**src/rtl/clock_display_scan.sv**
```systemverilog
// rtl/clock_display_scan.sv - six-digit multiplexed 7-segment scanner with per-frame snapshot and alarm blink
module clock_display_scan #(
  parameter int unsigned SCAN_DIV     = 50000,
  parameter int unsigned BLINK_FRAMES = 40,
  parameter bit          LZB          = 1'b1
) (
  input  logic       clk,
  input  logic       reset,
  input  logic [1:0] H_out1,
  input  logic [3:0] H_out0,
  input  logic [3:0] M_out1,
  input  logic [3:0] M_out0,
  input  logic [3:0] S_out1,
  input  logic [3:0] S_out0,
  input  logic       Alarm,
  output logic [6:0] seg,
  output logic       dp,
  output logic [5:0] an
);

  localparam int unsigned    PW        = $clog2(SCAN_DIV);
  localparam logic [PW-1:0]  PRESC_MAX = PW'(SCAN_DIV - 1);
  localparam logic [7:0]     FRAME_MAX = 8'(BLINK_FRAMES - 1);
  localparam logic [2:0]     LAST_DIG  = 3'd5;

  logic [PW-1:0] presc_q, presc_d;
  logic [2:0]    digit_q, digit_d;
  logic [1:0]    snap_h1_q, snap_h1_d;
  logic [3:0]    snap_h0_q, snap_h0_d;
  logic [3:0]    snap_m1_q, snap_m1_d;
  logic [3:0]    snap_m0_q, snap_m0_d;
  logic [3:0]    snap_s1_q, snap_s1_d;
  logic [3:0]    snap_s0_q, snap_s0_d;
  logic          snap_alarm_q, snap_alarm_d;
  logic [7:0]    frame_cnt_q, frame_cnt_d;
  logic          phase_q, phase_d;
  logic [6:0]    seg_q, seg_d;
  logic          dp_q, dp_d;
  logic [5:0]    an_q, an_d;

  logic          scan_tick;
  logic          frame_start;
  logic [3:0]    digit_val;
  logic          blank;

  function automatic logic [6:0] seg_decode(input logic [3:0] v);
    // {g,f,e,d,c,b,a}, active-low
    case (v)
      4'd0:    seg_decode = 7'b1000000;
      4'd1:    seg_decode = 7'b1111001;
      4'd2:    seg_decode = 7'b0100100;
      4'd3:    seg_decode = 7'b0110000;
      4'd4:    seg_decode = 7'b0011001;
      4'd5:    seg_decode = 7'b0010010;
      4'd6:    seg_decode = 7'b0000010;
      4'd7:    seg_decode = 7'b1111000;
      4'd8:    seg_decode = 7'b0000000;
      4'd9:    seg_decode = 7'b0010000;
      default: seg_decode = 7'b0111111;
    endcase
  endfunction

  assign scan_tick   = (presc_q == PRESC_MAX);
  assign frame_start = scan_tick && (digit_q == LAST_DIG);

  always_comb begin
    presc_d = presc_q + 1'b1;
    digit_d = digit_q;
    if (scan_tick) begin
      presc_d = '0;
      digit_d = (digit_q == LAST_DIG) ? 3'd0 : digit_q + 3'd1;
    end
  end

  always_comb begin
    snap_h1_d    = snap_h1_q;
    snap_h0_d    = snap_h0_q;
    snap_m1_d    = snap_m1_q;
    snap_m0_d    = snap_m0_q;
    snap_s1_d    = snap_s1_q;
    snap_s0_d    = snap_s0_q;
    snap_alarm_d = snap_alarm_q;
    frame_cnt_d  = frame_cnt_q;
    phase_d      = phase_q;
    if (frame_start) begin
      snap_h1_d    = H_out1;
      snap_h0_d    = H_out0;
      snap_m1_d    = M_out1;
      snap_m0_d    = M_out0;
      snap_s1_d    = S_out1;
      snap_s0_d    = S_out0;
      snap_alarm_d = Alarm;
      // Counting starts only once the previous frame already carried the alarm,
      // so the first alarmed frame is visible and a dropped alarm unblanks at once.
      if (Alarm && snap_alarm_q) begin
        if (frame_cnt_q == FRAME_MAX) begin
          frame_cnt_d = 8'd0;
          phase_d     = ~phase_q;
        end else begin
          frame_cnt_d = frame_cnt_q + 8'd1;
        end
      end else begin
        frame_cnt_d = 8'd0;
        phase_d     = 1'b0;
      end
    end
  end

  always_comb begin
    case (digit_q)
      3'd0:    digit_val = snap_s0_q;
      3'd1:    digit_val = snap_s1_q;
      3'd2:    digit_val = snap_m0_q;
      3'd3:    digit_val = snap_m1_q;
      3'd4:    digit_val = snap_h0_q;
      3'd5:    digit_val = {2'b00, snap_h1_q};
      default: digit_val = 4'd0;
    endcase
  end

  always_comb begin
    blank = phase_q || (LZB && (digit_q == LAST_DIG) && (snap_h1_q == 2'd0));
    an_d  = ~(6'b000001 << digit_q);
    seg_d = seg_decode(digit_val);
    dp_d  = !((digit_q == 3'd2) || (digit_q == 3'd4));
    if (blank) begin
      seg_d = 7'h7F;
      dp_d  = 1'b1;
    end
  end

  always_ff @(posedge clk or negedge reset) begin
    if (!reset) begin
      presc_q      <= '0;
      digit_q      <= 3'd0;
      snap_h1_q    <= 2'd0;
      snap_h0_q    <= 4'd0;
      snap_m1_q    <= 4'd0;
      snap_m0_q    <= 4'd0;
      snap_s1_q    <= 4'd0;
      snap_s0_q    <= 4'd0;
      snap_alarm_q <= 1'b0;
      frame_cnt_q  <= 8'd0;
      phase_q      <= 1'b0;
      seg_q        <= 7'h7F;
      dp_q         <= 1'b1;
      an_q         <= 6'h3F;
    end else begin
      presc_q      <= presc_d;
      digit_q      <= digit_d;
      snap_h1_q    <= snap_h1_d;
      snap_h0_q    <= snap_h0_d;
      snap_m1_q    <= snap_m1_d;
      snap_m0_q    <= snap_m0_d;
      snap_s1_q    <= snap_s1_d;
      snap_s0_q    <= snap_s0_d;
      snap_alarm_q <= snap_alarm_d;
      frame_cnt_q  <= frame_cnt_d;
      phase_q      <= phase_d;
      seg_q        <= seg_d;
      dp_q         <= dp_d;
      an_q         <= an_d;
    end
  end

  assign seg = seg_q;
  assign dp  = dp_q;
  assign an  = an_q;

endmodule

```
**config.mk**
```make
export PLATFORM = ihp-sg13g2
export DESIGN_NAME = clock_display_scan
export DESIGN_NICKNAME = d
export VERILOG_FILES = /design/src/rtl/clock_display_scan.sv
export SDC_FILE = /design/constraint.sdc
export NUM_CORES = 1
export LEC_CHECK = 0
export ABC_AREA = 1
export BUFFER_PORTS_ARGS = -buffer_cell sg13g2_buf_2
export CAP_MARGIN = 25
export CORE_MARGIN = 20
export CORE_UTILIZATION = 57
export CTS_CLUSTER_SIZE = 5
export DETAILED_ROUTE_END_ITERATION = 10
export PLACE_DENSITY = 0.92
export SYNTH_ARGS = -nofsm -noshare
export SYNTH_HDL_FRONTEND = slang
export SYNTH_SLANG_ARGS = --single-unit
```
**constraint.sdc**
```tcl
create_clock -name clk -period 1.6 [get_ports clk]
set_input_delay 0.16 -clock clk [delete_from_list [all_inputs] [get_ports clk]]
set_output_delay 0.16 -clock clk [all_outputs]
set_load 0.02 [all_outputs]
```
# == After elaboration in Yosys (flattened, before gate mapping) ==
# Memories as Yosys holds them, arrays and structs flattened.
# Index checks and enable logic that the tools add are counted.
# op_classes
n_addsub,3
n_mul,0
div,0
order_cmp,0
n_eq_ne,8
shift,1
muxes,9
n_bitwise,2
n_reduce_logical,9
# ops
operator,count
$pmux W4 S6,1
$add A16 B1 Y16 const B,1
$eq A16 B16 Y1 const B,1
$mux W16,1
$mux W8,2
$add A8 B1 Y8 const B,1
$eq A8 B6 Y1 const B,1
$mux W7,1
$eq A3 B2 Y1 const B,2
$eq A3 B3 Y1 const B,2
$not A6 Y6,1
$shl A1 B3 Y6 const A,1
$add A3 B1 Y3 const B,1
$eq A3 B1 Y1 const B,1
$logic_and A1 B1 Y1,3
$logic_not A3 Y1,1
$mux W1,3
$mux W3,1
$logic_not A2 Y1,1
$logic_or A1 B1 Y1,2
$ne A2 B1 Y1 const B,1
$reduce_and A2 Y1,1
$logic_not A1 Y1,1
$not A1 Y1,1
# totals
regBits,65
latchBits,0
mem_bits_rw,0
mem_bits_ro,112
in_bits,25
mem_count,1
# memory_table
memory,depth,word_bits,rd,rd_clocked_by_memory_dff,write_ports,line,source
(name not given),16,7,1,0,0,48,case (v)

# == Longest topological paths before layout ==
# logic_depth
depth_word,4
depth_mapped,11
mapped_depth_nobuf,11

# == Least setup slack after synthesis ==
# Ideal clock, no wire load.
# synth_path
path_kind,register to register
startpoint,register presc_q[0]
endpoint,register presc_q[15]
setup_ns,0.119
t_arrival_ns,1.219
required_time_ns,1.481
path_slack_ns,0.263
path_stages_with_launch,10
period_less_slack_ns,1.337
path_cell_list,dfrbpq_1 -> nand2_2 -> nor3_2 -> nand4_1 -> nor3_2 -> nand3_1 -> nor3_2 -> nand2_2 -> nand2b_2 -> nor2b_2
# synth_between
elab_chain_len,2
# synth_lines
item,line,source
start: declaration,26,"logic [PW-1:0] presc_q, presc_d;"
start signal: assignment,149,presc_q <= presc_d;
$add A16 B1 Y16 / $eq A16 B16 Y1 (equally long branches),"67, 63",
$mux W16 *,69,if (scan_tick) begin
named net presc_d[15],26,
# The timed path passes the listed nets; every way through them passes the cells marked *.
# A chain may end at the register's enable or synchronous reset.

# == Worst setup path in the final report ==
# layout_path
startpoint,register presc_q[0]
endpoint,register frame_cnt_q[4]
# layout_between
elab_chain_len,2
# layout_lines
item,line,source
$eq A16 B16 Y1,63,assign scan_tick = (presc_q == PRESC_MAX);
$logic_and A1 B1 Y1,64,assign frame_start = scan_tick && (digit_q == LAST_DIG);
end signal: assignment,158,frame_cnt_q <= frame_cnt_d;
end: declaration,35,"logic [7:0] frame_cnt_q, frame_cnt_d;"
# No other way between the ends.

==> flow_summary.json <==
{
  "leakage_nw": 191.9,
  "swShare_pct": 14.86,
  "multi_input_area_sq_um": 1829,
  "power_frac_clock_pct": 36.5,
  "synth_cell_types": 30,
  "synth.area.mux_share_pct": 6.112,
  "worst_clock_skew_ns": 0.005432,
  "drv_fanout": 1,
  "clock-sinks": 65,
  "synth.yosys.seq_area_share_pct": 59.59,
  "ir_drop_mv": 4.205,
  "drtAntennaViolNets": 0,
  "synth_seq_cells": 65,
  "dpl.hpwl_microns": 6901,
  "maxCapViolCount": 0,
  "synth-xor-area-share_pct": 2.445,
  "post-place-ws_ns": 0.1292,
  "cts_made_buffers": 17,
  "routed_via_density": 6.201,
  "yosys.area.top_type": "dfrbpq_1",
  "wl_metal4_microns": 939,
  "crit_path_end_kind": "register",
  "dieArea_sq_um": 18720,
  "gr-total-overflow": 0,
  "synth.most_common_cell": "dfrbpq_1",
  "grt_max_degree": 17,
  "regArea_sq_um": 3184,
  "routed_wl_microns": 10520,
  "finalCritPeriodShare_pct": 100.0,
  "maxSlewHeadroom_pct": 85.88,
  "combPwrFrac_pct": 1.9,
  "vias": 2561,
  "violations": "fanout limit, setup timing",
  "drive_gt1_share_pct": 17.92,
  "cts_buffer_depth": 2,
  "placementRows": 24,
  "worstPathRequired_ns": 1.82,
  "layout.nets": 425,
  "cts_tree": "done",
  "intPower_mw": 2.950,
  "clk_pin_slew_ns": 0.03,
  "numPortBuffers": 38,
  "worst_setup_path_start_kind": "register",
  "die_y_microns": 136.8,
  "status": "finished, violations left",
  "min_path_cells": 2,
  "worst_pin_slew_ns": 0.3541,
  "initial_core_util_pct": 61.05,
  "postSynthAreaPerCell_sq_um": 17.64,
  "h-tree-depth": 4,
  "clk_latency_ns": 0.33,
  "synth_comb_area_leader": "simple AND/OR/NAND/NOR gates",
  "synth.top_cells.by_count": "dfrbpq_1, inv_1, nand2_1",
  "first_pass_iters": 5,
  "core_area_sq_um": 8753,
  "nFillCells": 312,
  "netlist_area_sq_um": 5343,
  "clock-root-buffer": "buf_4",
  "tns_ns": -0.0006219,
  "reg2reg_depth": 12,
  "finalSetupViolCount": 1,
  "synthTopCellsByArea": "dfrbpq_1, mux2_1, inv_1",
  "synth-simple-area-share_pct": 18.74,
  "place_congestion": 0.5204,
  "grt_use_total_pct": 7.307,
  "p_sw_mw": 0.5149,
  "rsz0062_at_grt": "true",
  "metal2Wirelength_microns": 5703,
  "yosys_most_used_dff": "dfrbpq_1",
  "max_freq_mhz": 624.8,
  "slew_viol_final": 0,
  "yosysWarnings": 1,
  "io_pins": 39,
  "antenna_found_initial": 0,
  "taps": 0,
  "worst-setup-path-type": "reg -> reg",
  "seq_power_share_pct": 61.6,
  "hp-class": "in -> reg",
  "setup_ws_ns": -0.0006219,
  "synthToLayoutAreaGrowth_pct": 23.23,
  "powerDensity_nw_per_um2": 526.2,
  "min_period_ns": 1.601,
  "antenna_cells": 0,
  "die_x_microns": 136.8,
  "syn-num-nets": 328,
  "remaining_drc_errors": 0,
  "p_total_mw": 3.465,
  "cp_max_fo": 4,
  "hold_violations": 0,
  "syn_inst": 303,
  "drt_iter0_drc": 261,
  "avgRoutedWirePerCell_microns": 25.47,
  "grt_first_pass_wirelength_microns": 15310,
  "wl_metal3_microns": 3852,
  "synth_compound_area_share_pct": 6.587,
  "netlist.area_leader.share_pct": 59.59,
  "crit_arrival_ns": 1.82,
  "grt_pass1_vias": 2403
}
## worst max-delay path, stage by stage (launching register included)
cell      delay (ns)
dfrbpq_1        0.21
nand2_2         0.09
nor3_2          0.14
inv_2           0.07
nor2_2          0.07
inv_2           0.05
nor4_2          0.22
nand2_2         0.14
nor2_2          0.12
buf_1           0.10
nand2_1         0.08
a21oi_1         0.10
and2_1          0.10
## repair_timing
action	4_1_cts	5_1_grt
resized for setup	0	4
setup endpoints to repair	0	18
hold endpoints to repair	5	7
setup buffers	0	10
hold buffers	5	7
## power by group through the flow
stage / clock (mW) / sequential, mW / combinational, mW
2_1_floorplan: 0 / 2.16 / 0.0000258
3_3_place_gp: 0 / 2.16 / 0.0448
3_5_place_dp: 0 / 2.16 / 0.0465
4_1_cts: 1.27 / 2.13 / 0.0541
5_1_grt: 1.34 / 2.13 / 0.0697
6_report: 1.26 / 2.14 / 0.0654
## layout by cell type, fill, tap and decap left out, types with 4 or more instances in the layout
cell type / instances
dlygate4sd3_1: 12
nor3_1: 13
nor4_1: 4
nor2_1: 27
nand3_1: 12
mux2_1: 18
nand4_1: 4
nor2b_1: 4
inv_1: 72
buf_1: 27
a21oi_1: 15
dfrbpq_1: 65
buf_2: 42
xnor2_1: 8
nor3_2: 4
o21ai_1: 15
buf_8: 16
nand2_1: 30
## per-layer routing
layer   track usage (%)  part of all wire, %
Metal5                0                 0.22
Metal3            9.723                   37
Metal4           0.8850                  8.9
Metal2            20.08                   54
## path summary, 6_finish.rpt
| path | startpoint | end | slack (ns) |
|---|---|---|---|
| setup / recovery | presc_q[0] | frame_cnt_q[4] | -0.0006 |
| hold / removal | S_out1[2] | snap_s1_q[2] | 0.02 |
| setup reg to reg | presc_q[0] | frame_cnt_q[4] | -0.0006 |
| hold reg to reg | presc_q[0] | presc_q[0] | 0.28 |
| max in group asynchronous | reset | seg[1] | 1.05 |
| min in group asynchronous | reset | digit_q[0] | 0.23 |
## registers in the layout, indices dropped and copies added (netlist names)
register / flops
snap_m0_q: 4
snap_alarm_q: 1
snap_m1_q: 4
snap_s1_q: 4
snap_h0_q: 4
phase_q: 1
snap_s0_q: 4
frame_cnt_q: 8
presc_q: 16
dp: 1
seg: 7
an: 6
digit_q: 3
snap_h1_q: 2
## layout make-up
| type | instances | area share (%) |
|---|---|---|
| Timing Repair Buffer | 81 | 11.74 |
| Clock buffer | 17 | 5.952 |
| Clock inverter | 15 | 1.240 |
| Multi-Input combinational cell | 176 | 27.78 |
| Inverter | 59 | 4.932 |
| Sequential cell | 65 | 48.36 |
## logic make-up after synthesis
logic type             count (synthesis)
buffers and inverters                 62
AO/OA/AOI/OAI                         36
AND/OR/NAND/NOR                      113
XOR/XNOR                               9
flip-flops                            65
multiplexers                          18
## through the flow
step	hold slack, ns	std cells	util, %	instance area, sq um
after global routing	0.002410	413	75.23	6584
final	0.01807	413	75.23	6584
after global placement	0.2690	359	66.50	5821
after floorplan	0.2570	303	-	5343
after detailed placement	0.2697	359	66.50	5821
after CTS	0.006065	396	72.84	6376
No activity file was read; power rests on OpenSTA's default activity.
